--- src/rtl/uart_pkg.sv ---
// Frame constants and TX state encoding shared by the UART transmit and receive sides.
package uart_pkg;

  localparam int   UART_FRAME_BITS = 10;
  localparam int   UART_DATA_BITS  = 8;
  localparam logic UART_START_BIT  = 1'b0;
  localparam logic UART_STOP_BIT   = 1'b1;

  typedef enum logic {
    IDLE = 1'b0,
    SEND = 1'b1
  } uart_tx_state_t;

endpackage

--- src/rtl/uart_tx_framer_if.sv ---
// Byte handshake from the data source into the UART transmitter (valid/ready, accept on valid & ready).
interface uart_tx_framer_if;
  import uart_pkg::*;

  logic [UART_DATA_BITS-1:0] tx_data;
  logic                      tx_valid;
  logic                      tx_ready;

  modport master (output tx_data, output tx_valid, input tx_ready);
  modport slave  (input tx_data, input tx_valid, output tx_ready);

endinterface

--- src/rtl/uart_tx_fifo.sv ---
// Synchronous byte FIFO with registered occupancy count; read data is the head entry (show-ahead).
// Single-cycle push/pop; full and empty decode from the registered count only.
module uart_tx_fifo #(
  parameter int DEPTH = 4,
  parameter int WIDTH = 8
) (
  input  logic                     clock,
  input  logic                     reset,
  input  logic                     push,
  input  logic [WIDTH-1:0]         push_dat,
  input  logic                     pop,
  output logic [WIDTH-1:0]         pop_dat,
  output logic [$clog2(DEPTH):0]   count,
  output logic                     full,
  output logic                     empty
);

  localparam int PW = $clog2(DEPTH);
  localparam int CW = PW + 1;

  logic [WIDTH-1:0] mem [DEPTH];
  logic [PW-1:0]    wr_ptr;
  logic [PW-1:0]    rd_ptr;

  always_ff @(posedge clock) begin
    if (push) mem[wr_ptr] <= push_dat;
  end

  // Pointers wrap naturally because DEPTH is a power of two.
  always_ff @(posedge clock or negedge reset) begin
    if (!reset) begin
      wr_ptr <= '0;
      rd_ptr <= '0;
      count  <= '0;
    end else begin
      if (push) wr_ptr <= wr_ptr + 1'b1;
      if (pop)  rd_ptr <= rd_ptr + 1'b1;
      case ({push, pop})
        2'b10:   count <= count + 1'b1;
        2'b01:   count <= count - 1'b1;
        default: count <= count;
      endcase
    end
  end

  assign pop_dat = mem[rd_ptr];
  assign full    = (count == CW'(DEPTH));
  assign empty   = (count == '0);

endmodule

--- src/rtl/uart_tx_framer.sv ---
// 8N1 UART transmitter: FIFO-buffered bytes shifted out LSB first; push at edge N -> start bit on txd after N+2.
// Frames run back to back while bytes are buffered; tx_ready drops only when the FIFO is full.
module uart_tx_framer
  import uart_pkg::*;
#(
  parameter int CLKS_PER_BIT = 434,
  parameter int FIFO_DEPTH   = 4
) (
  input  logic                         clock,
  input  logic                         reset,
  uart_tx_framer_if.slave              tx,
  output logic                         txd,
  output logic                         busy,
  output logic [$clog2(FIFO_DEPTH):0]  fifo_count
);

  localparam int             BW        = (CLKS_PER_BIT > 1) ? $clog2(CLKS_PER_BIT) : 1;
  localparam logic [BW-1:0]  BAUD_LAST = BW'(CLKS_PER_BIT - 1);
  localparam logic [3:0]     LAST_BIT  = 4'(UART_FRAME_BITS - 1);

  uart_tx_state_t              state;
  uart_tx_state_t              state_nxt;
  logic [BW-1:0]               baud_cnt;
  logic [3:0]                  bit_cnt;
  logic [UART_FRAME_BITS-1:0]  frame;
  logic [UART_DATA_BITS-1:0]   head;
  logic                        fifo_full;
  logic                        fifo_empty;
  logic                        push;
  logic                        pop;
  logic                        bit_end;
  logic                        frame_end;

  assign tx.tx_ready = ~fifo_full;
  assign push        = tx.tx_valid & ~fifo_full;
  assign bit_end     = (state == SEND) && (baud_cnt == BAUD_LAST);
  assign frame_end   = bit_end && (bit_cnt == LAST_BIT);

  uart_tx_fifo #(
    .DEPTH (FIFO_DEPTH),
    .WIDTH (UART_DATA_BITS)
  ) u_fifo (
    .clock    (clock),
    .reset    (reset),
    .push     (push),
    .push_dat (tx.tx_data),
    .pop      (pop),
    .pop_dat  (head),
    .count    (fifo_count),
    .full     (fifo_full),
    .empty    (fifo_empty)
  );

  always_ff @(posedge clock or negedge reset) begin
    if (!reset) state <= IDLE;
    else        state <= state_nxt;
  end

  always_comb begin
    state_nxt = state;
    case (state)
      IDLE:    if (!fifo_empty) state_nxt = SEND;
      SEND:    if (frame_end && fifo_empty) state_nxt = IDLE;
      default: state_nxt = IDLE;
    endcase
  end

  always_comb begin
    pop = 1'b0;
    case (state)
      IDLE:    pop = ~fifo_empty;
      SEND:    pop = frame_end & ~fifo_empty;
      default: pop = 1'b0;
    endcase
  end

  // The shift register idles at all ones, so txd simply follows frame[0] one cycle later.
  always_ff @(posedge clock or negedge reset) begin
    if (!reset) begin
      baud_cnt <= '0;
      bit_cnt  <= '0;
      frame    <= '1;
      txd      <= 1'b1;
    end else begin
      txd <= frame[0];
      if (pop) begin
        frame    <= {UART_STOP_BIT, head, UART_START_BIT};
        baud_cnt <= '0;
        bit_cnt  <= '0;
      end else if (state == SEND) begin
        if (bit_end) begin
          frame    <= {UART_STOP_BIT, frame[UART_FRAME_BITS-1:1]};
          baud_cnt <= '0;
          bit_cnt  <= bit_cnt + 4'd1;
        end else begin
          baud_cnt <= baud_cnt + 1'b1;
        end
      end
    end
  end

  assign busy = (state == SEND) | ~fifo_empty;

endmodule

--- src/flat_wrapper.sv ---
// flat-port wrapper written by rule: the top's interface ports become plain ports
module uart_tx_framer_flat import uart_pkg::*;
#(
  parameter int CLKS_PER_BIT = 434,
  parameter int FIFO_DEPTH   = 4
)
  (clock, reset, txd, busy, fifo_count, tx_tx_data, tx_tx_valid, tx_tx_ready);
  uart_tx_framer_if tx_i ();
  input  logic clock;
  input  logic reset;
  output logic txd;
  output logic busy;
  output logic [$clog2(FIFO_DEPTH):0] fifo_count;
  input wire logic [$bits(tx_i.tx_data)-1:0] tx_tx_data;
  input wire logic [$bits(tx_i.tx_valid)-1:0] tx_tx_valid;
  output wire logic [$bits(tx_i.tx_ready)-1:0] tx_tx_ready;
  assign tx_i.tx_data = tx_tx_data;
  assign tx_i.tx_valid = tx_tx_valid;
  assign tx_tx_ready = tx_i.tx_ready;
  uart_tx_framer #(.CLKS_PER_BIT(CLKS_PER_BIT), .FIFO_DEPTH(FIFO_DEPTH)) u_core (.clock(clock), .reset(reset), .tx(tx_i), .txd(txd), .busy(busy), .fifo_count(fifo_count));
endmodule
--- config.mk ---
export PLATFORM = ihp-sg13g2
export DESIGN_NAME = uart_tx_framer_flat
export DESIGN_NICKNAME = d
export VERILOG_FILES = /design/src/rtl/uart_pkg.sv /design/src/rtl/uart_tx_framer_if.sv /design/src/rtl/uart_tx_fifo.sv /design/src/rtl/uart_tx_framer.sv /design/src/flat_wrapper.sv
export SDC_FILE = /design/constraint.sdc
export NUM_CORES = 1
export LEC_CHECK = 0
export ABC_AREA = 1
export BUFFER_PORTS_ARGS = -buffer_cell sg13g2_buf_2
export CAP_MARGIN = 10
export CORE_ASPECT_RATIO = 1.25
export CORE_MARGIN = 18
export CORE_UTILIZATION = 55
export DETAILED_ROUTE_END_ITERATION = 12
export PLACE_DENSITY = 0.72
export RECOVER_POWER = 25
export REMOVE_ABC_BUFFERS = 1
export SETUP_SLACK_MARGIN = 0.05
export SYNTH_ARGS = -nofsm -noshare
export SYNTH_HDL_FRONTEND = slang
export SYNTH_SLANG_ARGS = --single-unit
--- constraint.sdc ---
create_clock -name clock -period 1.13 [get_ports clock]
set_input_delay 0.113 -clock clock [delete_from_list [all_inputs] [get_ports clock]]
set_output_delay 0.113 -clock clock [all_outputs]
set_load 0.03 [all_outputs]
==> flow_summary.json, run 1 <==
{
  "finalInstanceArea_um2": 6830,
  "htree_levels": 4,
  "die_x_um": 124,
  "clockBufferDepth": 2,
  "path_common_cell": "buf_1",
  "viasPerCell": 5.51,
  "seq_area_frac_synth_pct": 57.4,
  "vdd_ir_drop_max_mv": 9.12,
  "synth_top_area_cell": "dfrbpq_1",
  "failed_checks": "fanout limit, setup timing",
  "port_buffers": 16,
  "ys_types": 28,
  "period_share_pct": 101,
  "maxClockFrequency_ghz": 0.874,
  "fin_skew_ps": 2.62,
  "cts_made_buffers": 17,
  "num_antenna_cells": 0,
  "wl_per_cell_um": 21.0,
  "firstDrtPassIters": 4,
  "clkPwrFrac_pct": 24.5,
  "syn_area_per_cell_um2": 16.9,
  "switching_share_pct": 21.3,
  "r2r_cells": 7,
  "crit_fanout": 4,
  "area_delta_synth_final_pct": 26.9,
  "die_h_um": 147,
  "crit_path_cell_trace": "buf_1, and3_2, nand3_1, buf_1, nor4_2, nand2b_1, a21oi_2",
  "rows": 29,
  "busiest_layer": "Metal2",
  "initial_core_util_pct": 55.9,
  "dp_hpwl_um": 6460,
  "slew_violations": 0,
  "hold_class": "in -> reg",
  "fin_nets": 452,
  "place_inst": 394,
  "startpoint_type": "flop",
  "grt_use_metal2_pct": 21.3,
  "cp.required_ps": 1340,
  "layout_setup_ws_ps": -13.8,
  "first_iter_violations": 152,
  "place_area_um2": 5980,
  "final_cells": 440,
  "ioPinCount": 17,
  "leakage_nw": 217,
  "path_clk_slew_ps": 30,
  "crit_cells": 7,
  "grt_antenna_before_repair": 0,
  "hold_depth": 3,
  "wl_um": 9250,
  "metal3_usage_pct": 9.04,
  "die_area_um2": 18200,
  "whs_ps": 13.2,
  "internal_power_mw": 5.37,
  "crit_buf_inv": 2,
  "dp_slack_ps": 26.9,
  "core_um2": 9630,
  "grt_pass1_wl_um": 14500,
  "gp_congestion": 0.454,
  "crit_path_start": "u_core.baud_cnt[1]",
  "setup-violations-final": 1,
  "cts_num_sinks": 63,
  "rsz0062_at_grt": "true",
  "syn_area_um2": 5380,
  "tap_cells": 0,
  "synthCells": 318,
  "ys_top_cells_by_area": "dfrbpq_1, o21ai_1, nand2_1",
  "ys.flop_type": "dfrbpq_1",
  "grt-ovfl-total": 0,
  "drive_gt1_share_pct": 23.9,
  "cts_tree": "built",
  "worstHoldStart": "tx_tx_data[3]",
  "remaining_drc_errors": 0,
  "critical_path.max_stage_delay_ps": 190,
  "grt_max_degree": 17,
  "crit_family": "simple AND/OR/NAND/NOR gates",
  "yosys-top-cells-count": "dfrbpq_1, o21ai_1, nand2_1",
  "cts_root_buffer": "buf_4",
  "insertion_delay_ps": 330,
  "worst_path_max_delay_cell": "dfrbpq_2",
  "regToRegStartpoint": "u_core.baud_cnt[1]",
  "crit_type": "reg -> reg",
  "track_usage_pct": 7.23,
  "grt_pass1_vias": 2395,
  "use_metal4_pct": 0.259,
  "synth.most_common_cell": "dfrbpq_1",
  "power_density_nw_per_um2": 1000,
  "worst_pin_slew_ps": 227,
  "drv_fanout": 1,
  "synth_top_area_share_pct": 57.4,
  "vias": 2423,
  "antenna_left": 0,
  "yosysWarnings": 1,
  "fin_crit_ps": 1140,
  "p_comb_share_pct": 16.9,
  "cap_violations": 0,
  "ys_ff_latch": 63,
  "end_kind": "flop",
  "arrival_ps": 1360,
  "p_sw_mw": 1.46,
  "slew_headroom_pct": 91.0,
  "seq_power_share_pct": 58.6,
  "status": "finished, violations left",
  "hold_viol": 0
}
==> power by group through the flow <==
stage | sequential (mW) | combinational, mW | clock, mW
2_1_floorplan | 4.01 | 0.657 | 0
3_3_place_gp | 4.00 | 1.01 | 0
3_5_place_dp | 4.02 | 1.05 | 0
4_1_cts | 3.99 | 1.08 | 1.71
5_1_grt | 4.05 | 1.29 | 1.80
6_report | 4.00 | 1.16 | 1.67
==> cells in the final DEF, fill, tap and decap left out, drive strengths merged <==
master       count
a21oi            3
and3             2
a22oi            1
a21o             1
tiehi           32
buf            100
xnor2            5
dfrbpq          63
and2             1
nand3            8
nor2b           11
nor2            21
a221oi           8
nand2b           3
inv             39
dlygate4sd3      3
o21ai           59
nor3            13
nand2           58
nand4            1
nor4             1
mux2             7
==> layout make-up <==
type                       instances  area [µm²]
multi-input combinational        203        2020
timing repair buffer              86         853
clock inverter                     1        5.44
fill                             453        2800
inverter                          38         223
tie                               32         232
clock buffer                      17         392
sequential                        63        3100
==> stage by stage <==
step | power, mW | utilization [%] | TNS, ps
finish | 6.83 | 70.9 | -13.8
global route | 7.14 | 70.9 | -1170
CTS | 6.78 | 67.4 | 0
detailed placement | 5.06 | 62.1 | 0
global placement | 5.01 | 62.1 | 0
floorplan | 4.67 | - | -6760
==> worst min-delay path: cells and delay by family <==
kind | cells | cell delay [ps]
buffers and inverters | 2 | 130
AO/OA/AOI/OAI | 1 | 70
==> layer usage <==
metal   vias to the layer above  share of wire [%]  wire [µm]
Metal2                     1080                 63       5820
Metal4                        0                2.2        204
Metal3                       30                 35       3230
Metal5                        -                  0          0
Metal1                     1313                  -          -
==> logic make-up (layout without fill, tap and decap cells) <==
family / count (synthesis) / in the layout / share of synthesized area [%]
AO/OA/AOI/OAI: 72 / 72 / 13.0
XOR/XNOR: 5 / 5 / 1.35
buffers and inverters: 51 / 142 / 6.81
flip-flops: 63 / 63 / 57.4
multiplexers: 7 / 7 / 2.36
other: 1 / 32 / 0.135
AND/OR/NAND/NOR: 119 / 119 / 18.9
==> final timing paths <==
check	end	slack, ps
setup / recovery	u_core.baud_cnt[8]	-10
min in group asynchronous	u_core.baud_cnt[4]	110
max in group asynchronous	u_core.bit_cnt[1]	730
hold reg to reg	u_core.txd	210
setup reg to reg	u_core.baud_cnt[8]	-10
hold / removal	u_core.u_fifo.mem[3][3]	10
==> registers in the layout, indices dropped and copies added (netlist names) <==
signal / flops
u_core.bit_cnt: 4
u_core.u_fifo.mem: 32
u_core.u_fifo.count: 3
u_core.baud_cnt: 9
u_core.state: 1
u_core.u_fifo.rd_ptr: 2
u_core.u_fifo.wr_ptr: 2
u_core.txd: 1
u_core.frame: 9
==> timing repair <==
action / CTS / global route
hold buffers: 1 / 2
endpoints found under the setup margin: 19 / 60
setup buffers: 7 / 18
resized for setup: 9 / 37
gates cloned: 0 / 0
endpoints found under the hold margin: 3 / 3
pin swaps: 3 / 16
Power figures use the tool's default switching activity.
==> inputs of run 2 (changes only) <==
--- a/config.mk
+++ b/config.mk
@@ -10,9 +10,9 @@
 export CAP_MARGIN = 10
 export CORE_ASPECT_RATIO = 1.25
 export CORE_MARGIN = 18
-export CORE_UTILIZATION = 55
+export CORE_UTILIZATION = 40
 export DETAILED_ROUTE_END_ITERATION = 12
-export PLACE_DENSITY = 0.72
+export PLACE_DENSITY = 0.54
 export RECOVER_POWER = 25
 export REMOVE_ABC_BUFFERS = 1
 export SETUP_SLACK_MARGIN = 0.05
==> run 2 against run 1 <==
Worst hold slack lost 2.0 ps. Cell area grew 1.0%. Core utilization shrank 19 points. Clock power is essentially flat. Count of clock-buffer cells in the layout is the same. Global-route usage shrank 1.5 points. Sequential power is essentially flat. Largest cell class unchanged. Combinational power is essentially flat. The run ends with fanout limit unresolved. Fmax grew 5.4%. Sequential cell count is the same.
==> flow_summary.json, run 2 (synthesis results as in run 1) <==
{
  "status": "finished, violations left",
  "failed_checks": "fanout limit",
  "die_h_um": 166,
  "leakage_nw": 438,
  "drive_gt1_share_pct": 24.0,
  "hold_class": "in -> reg",
  "slew_violations": 0,
  "finalPower_mw": 6.85,
  "crit_type": "reg -> reg",
  "place_area_um2": 6090,
  "initial_core_util_pct": 40.6,
  "crit_fanout": 3,
  "layout_setup_ws_ps": 44.7,
  "ioPinCount": 17,
  "fin_crit_ps": 1090,
  "wl_um": 9190,
  "crit_family": "simple AND/OR/NAND/NOR gates",
  "first_iter_violations": 104,
  "fin_tns_setup_ps": 0,
  "crit_path_cell_trace": "nor2_2, nor2b_2, nand3_1, nand2_2, nand2_2, buf_4, nand2_2, nor2b_2, xnor2_1",
  "grt_pass1_vias": 2464,
  "cap_violations": 0,
  "grt_pass1_wl_um": 14600,
  "clkPwrFrac_pct": 24.5,
  "fin_skew_ps": 2.34,
  "period_share_pct": 96.0,
  "hold_viol": 0,
  "cts_made_buffers": 17,
  "layout_common_cells": "o21ai_1, dfrbpq_1, buf_1, nand2_1, inv_1",
  "vias": 2448,
  "largest_reg_flops": 32,
  "hold_buffers": 0,
  "p_comb_share_pct": 17.2,
  "crit_buf_inv": 1,
  "worst_path_max_delay_cell": "dfrbpq_2",
  "insertion_delay_ps": 330,
  "setup-violations-final": 0,
  "largest_register": "u_core.u_fifo.mem",
  "rsz0062_at_grt": "true",
  "cp.required_ps": 1340,
  "power_density_nw_per_um2": 993,
  "area_delta_synth_final_pct": 28.2,
  "core_um2": 13300,
  "path_common_cell": "nand2_2",
  "startpoint_type": "flop",
  "num_antenna_cells": 0,
  "end_kind": "flop",
  "die_x_um": 140,
  "path_clk_slew_ps": 30,
  "dp_hpwl_um": 6660,
  "switching_share_pct": 21.2,
  "antenna_left": 0,
  "arrival_ps": 1290,
  "drv_fanout": 1,
  "cts_root_buffer": "buf_4",
  "viasPerCell": 5.54,
  "seq_power_share_pct": 58.2,
  "htree_levels": 4,
  "internal_power_mw": 5.40,
  "finalInstanceArea_um2": 6900,
  "track_usage_pct": 5.70,
  "fin_nets": 454,
  "critical_path.max_stage_delay_ps": 190,
  "cts_tree": "built",
  "dp_slack_ps": 5.65,
  "firstDrtPassIters": 4,
  "vdd_ir_drop_max_mv": 7.79,
  "remaining_drc_errors": 0,
  "regToRegStartpoint": "u_core.baud_cnt[1]",
  "tap_cells": 0,
  "worst_pin_slew_ps": 240,
  "port_buffers": 16,
  "mostFrequentLayoutCell": "o21ai_1",
  "cts_num_sinks": 63,
  "grt_antenna_before_repair": 0,
  "slew_headroom_pct": 90.4,
  "gp_congestion": 0.453,
  "maxClockFrequency_ghz": 0.921,
  "die_area_um2": 23200,
  "grt_max_degree": 17,
  "rrSetupSlack_ps": 40,
  "top_regs": "u_core.u_fifo.mem: 32 flops, u_core.baud_cnt: 9 flops, u_core.frame: 9 flops",
  "clockBufferDepth": 2,
  "grt-ovfl-total": 0,
  "wl_per_cell_um": 20.8,
  "worstHoldStart": "tx_tx_data[6]",
  "rows": 34,
  "crit_path_start": "u_core.baud_cnt[1]",
  "p_sw_mw": 1.45
}
run 2: layout make-up:
class                   count  area [µm²]
clock buffers              17         392
clock inverters             1        5.44
fillers                   771        6370
inverters                  38         229
multi-input cells         203        2000
flip-flops and latches     63        3100
tie cells                  32         232
repair buffers             88         938
run 2: worst register-to-register path, stage by stage (launching register included):
cell and delay [ps]:
dfrbpq_2 190, nor2_2 50, nor2b_2 130, nand3_1 120
nand2_2 60, nand2_2 70, buf_4 90, nand2_2 30
nor2b_2 120, xnor2_1 100
run 2: power by group through the flow:
stage | combinational (mW) | clock [mW] | sequential (mW)
final | 1.18 | 1.68 | 3.99
after global routing | 1.32 | 1.82 | 4.04
after floorplan | 0.657 | 0 | 4.01
after detailed placement | 1.11 | 0 | 4.01
after CTS | 1.15 | 1.71 | 3.98
after global placement | 1.10 | 0 | 4.00
run 2: timing repair:
item / in CTS / in global routing
endpoints found under the setup margin: 21 / 54
resized for setup: 13 / 32
pin swaps: 6 / 14
gates cloned: 0 / 0
endpoints found under the hold margin: 0 / 0
setup buffers: 13 / 10
run 2: per-layer routing:
layer / share of wire, % / routed length [µm] / track usage, %
Metal5: 0 / 0 / 0
Metal4: 1.6 / 144 / 0
Metal2: 60 / 5480 / 15.4
Metal3: 39 / 3570 / 8.23
run 2: stage by stage:
stage	hold slack (ps)	utilization, %	std cells
floorplan	193	-	336
global placement	196	45.9	403
detailed placement	204	45.9	403
CTS	0.957	50.2	433
global route	1.95	52.0	442
finish	11.2	52.0	442
run 2: final timing paths:
path,to,cells after the start
setup / recovery,u_core.u_fifo.count[0],9
min in group asynchronous,u_core.u_fifo.wr_ptr[1],2
hold / removal,u_core.u_fifo.mem[0][6],3
setup reg to reg,u_core.u_fifo.count[0],9
hold reg to reg,u_core.txd,0
max in group asynchronous,u_core.baud_cnt[2],2
==> inputs of run 3 (changes only) <==
--- a/config.mk
+++ b/config.mk
@@ -8,11 +8,13 @@
 export ABC_AREA = 1
 export BUFFER_PORTS_ARGS = -buffer_cell sg13g2_buf_2
 export CAP_MARGIN = 10
-export CORE_ASPECT_RATIO = 1.25
+export CELL_PAD_IN_SITES_DETAIL_PLACEMENT = 0
+export CELL_PAD_IN_SITES_GLOBAL_PLACEMENT = 2
+export CORE_ASPECT_RATIO = 0.75
 export CORE_MARGIN = 18
 export CORE_UTILIZATION = 40
 export DETAILED_ROUTE_END_ITERATION = 12
-export PLACE_DENSITY = 0.54
+export PLACE_DENSITY = 0.75
 export RECOVER_POWER = 25
 export REMOVE_ABC_BUFFERS = 1
 export SETUP_SLACK_MARGIN = 0.05
==> run 3 against run 2 <==
The flow still finishes with violations (fanout limit). First-iteration DRC count down 2.9%. Critical path type unchanged. Final cell count up 1.6%. Sequential power about the same. Clock skew up 4.2 ps. Count of clock-buffer cells in the layout unchanged. Worst hold slack better by 11 ps.
==> flow_summary.json, run 3 (synthesis results as in run 1) <==
{
  "wl_um": 9310,
  "p_comb_share_pct": 17.9,
  "top_regs": "u_core.u_fifo.mem: 32 flops, u_core.baud_cnt: 9 flops, u_core.frame: 9 flops",
  "rows": 26,
  "cp.required_ps": 1340,
  "crit_buf_inv": 3,
  "fin_tns_setup_ps": 0,
  "grt_pass1_vias": 2628,
  "place_area_um2": 6090,
  "finalPower_mw": 6.92,
  "crit_fanout": 7,
  "die_area_um2": 23200,
  "largest_register": "u_core.u_fifo.mem",
  "crit_type": "reg -> reg",
  "p_sw_mw": 1.47,
  "n_fill_cell": 770,
  "hold_class": "in -> reg",
  "mostFrequentLayoutCell": "o21ai_1",
  "crit_path_cell_trace": "inv_2, nand2_2, nor3_2, nand3_1, nand2_2, nand2_2, buf_8, buf_1, o21ai_1, o21ai_1",
  "htree_levels": 4,
  "slew_headroom_pct": 91.0,
  "hold_depth": 3,
  "path_common_cell": "nand2_2",
  "finalInstanceArea_um2": 6890,
  "dp_hpwl_um": 6700,
  "wl_per_cell_um": 20.7,
  "wl_metal3_um": 4750,
  "clockBufferDepth": 2,
  "cts_tree": "built",
  "clkPwrFrac_pct": 24.3,
  "seq_area_um2": 3100,
  "area_delta_synth_final_pct": 28.1,
  "multi_input_area_um2": 1950,
  "internal_power_mw": 5.45,
  "period_share_pct": 96.5,
  "layout_common_cells": "o21ai_1, buf_1, dfrbpq_1, nand2_1",
  "fin_skew_ps": 6.49,
  "worst_pin_slew_ps": 227,
  "status": "finished, violations left",
  "largest_reg_flops": 32,
  "num_antenna_cells": 0,
  "drv_fanout": 1,
  "finish.utilization_pct": 52.6,
  "wl_metal2_um": 4480,
  "path_clk_slew_ps": 30,
  "leakage_nw": 428,
  "hold_viol": 0,
  "antenna_left": 0,
  "vdd_ir_drop_max_mv": 12.1,
  "fin_crit_ps": 1090,
  "grt_max_degree": 17,
  "rsz0062_at_grt": "true",
  "initial_core_util_pct": 41.0,
  "cts_root_buffer": "buf_4",
  "firstDrtPassIters": 4,
  "track_usage_pct": 5.95,
  "critical_path.max_stage_delay_ps": 190,
  "seq_power_share_pct": 57.8,
  "end_kind": "flop",
  "grt-ovfl-total": 0,
  "tap_cells": 0,
  "rrSetupSlack_ps": 40,
  "top_layer": "Metal4",
  "fin_nets": 461,
  "slew_violations": 0,
  "first_iter_violations": 101,
  "final_cells": 449,
  "startpoint_type": "flop",
  "crit_family": "simple AND/OR/NAND/NOR gates",
  "core_um2": 13100,
  "rr_endpoint": "u_core.frame[1]",
  "cts_made_buffers": 17,
  "vias": 2381,
  "worst_path_max_delay_cell": "dfrbpq_1",
  "place_inst": 404,
  "setup-violations-final": 0,
  "worstHoldStart": "tx_tx_data[7]",
  "viasPerCell": 5.30,
  "remaining_drc_errors": 0,
  "hold_end": "u_core.u_fifo.mem[1][7]",
  "drive_gt1_share_pct": 20.9,
  "crit_path_start": "u_core.baud_cnt[2]",
  "die_x_um": 170,
  "switching_share_pct": 21.2,
  "arrival_ps": 1300,
  "insertion_delay_ps": 330,
  "ioPinCount": 17,
  "port_buffers": 16,
  "gp_congestion": 0.477,
  "cts_num_sinks": 63,
  "power_density_nw_per_um2": 1000,
  "cap_violations": 0,
  "grt_antenna_before_repair": 0,
  "die_h_um": 136,
  "wl_metal4_um": 81,
  "regToRegStartpoint": "u_core.baud_cnt[2]",
  "r2r_cells": 10,
  "grt_pass1_wl_um": 15400,
  "failed_checks": "fanout limit",
  "maxClockFrequency_ghz": 0.917
}
run 3: changes by cell type in the layout (fill, tap and decap cells not counted), sizes merged:
cell | previous run | this run
dlygate4sd3 | 0 | 1
buf | 105 | 111
run 3: how the worst max path moves through the flow:
stage                                    to  cells after the start
finish                      u_core.frame[1]                     10
global route                u_core.frame[3]                     10
CTS                                    busy                      6
detailed placement  u_core.u_fifo.rd_ptr[1]                      9
global placement         u_core.baud_cnt[4]                      8
floorplan           u_core.u_fifo.mem[1][0]                      6
run 3: tightest hold or removal path, cell delays in order:
cell     delay [ps]
buf_2            60
inv_1            80
o21ai_1          70
run 3: per-stage QoR:
stage / worst slack, ps / hold slack [ps]
2_1_floorplan: -222 / 193
3_3_place_gp: 9.37 / 195
3_5_place_dp: -12.4 / 202
4_1_cts: 15.9 / 1.98
5_1_grt: -74.3 / 12.2
6_report: 39.7 / 21.7
run 3: repair_timing:
item | 4_1_cts | 5_1_grt
resized for setup | 17 | 24
endpoints found under the setup margin | 25 | 56
pin swaps | 7 | 11
cloned | 0 | 0
setup buffers | 14 | 13
hold buffers | 0 | 1
endpoints found under the hold margin | 0 | 1
run 3: area by class of cell:
type	instances	area share (%)
inverters	38	3.29
clock buffers	17	5.68
clock inverters	1	0.0789
tie cells	32	3.37
repair buffers	95	14.2
multi-input cells	203	28.3
flip-flops and latches	63	45.0
run 3: metal layers:
layer / vias to the layer above / global-route usage [%]
Metal1: 1329 / -
Metal2: 1038 / 13.1
Metal3: 14 / 10.9
Metal4: 0 / 0
Metal5: - / 0
run 3: power by group through the flow:
stage          Combinational, mW  Clock, mW  Sequential [mW]
2_1_floorplan              0.657          0             4.01
3_3_place_gp                1.08          0             4.01
3_5_place_dp                1.10          0             4.02
4_1_cts                     1.14       1.72             3.99
5_1_grt                     1.41       1.82             4.05
6_report                    1.24       1.68             4.00
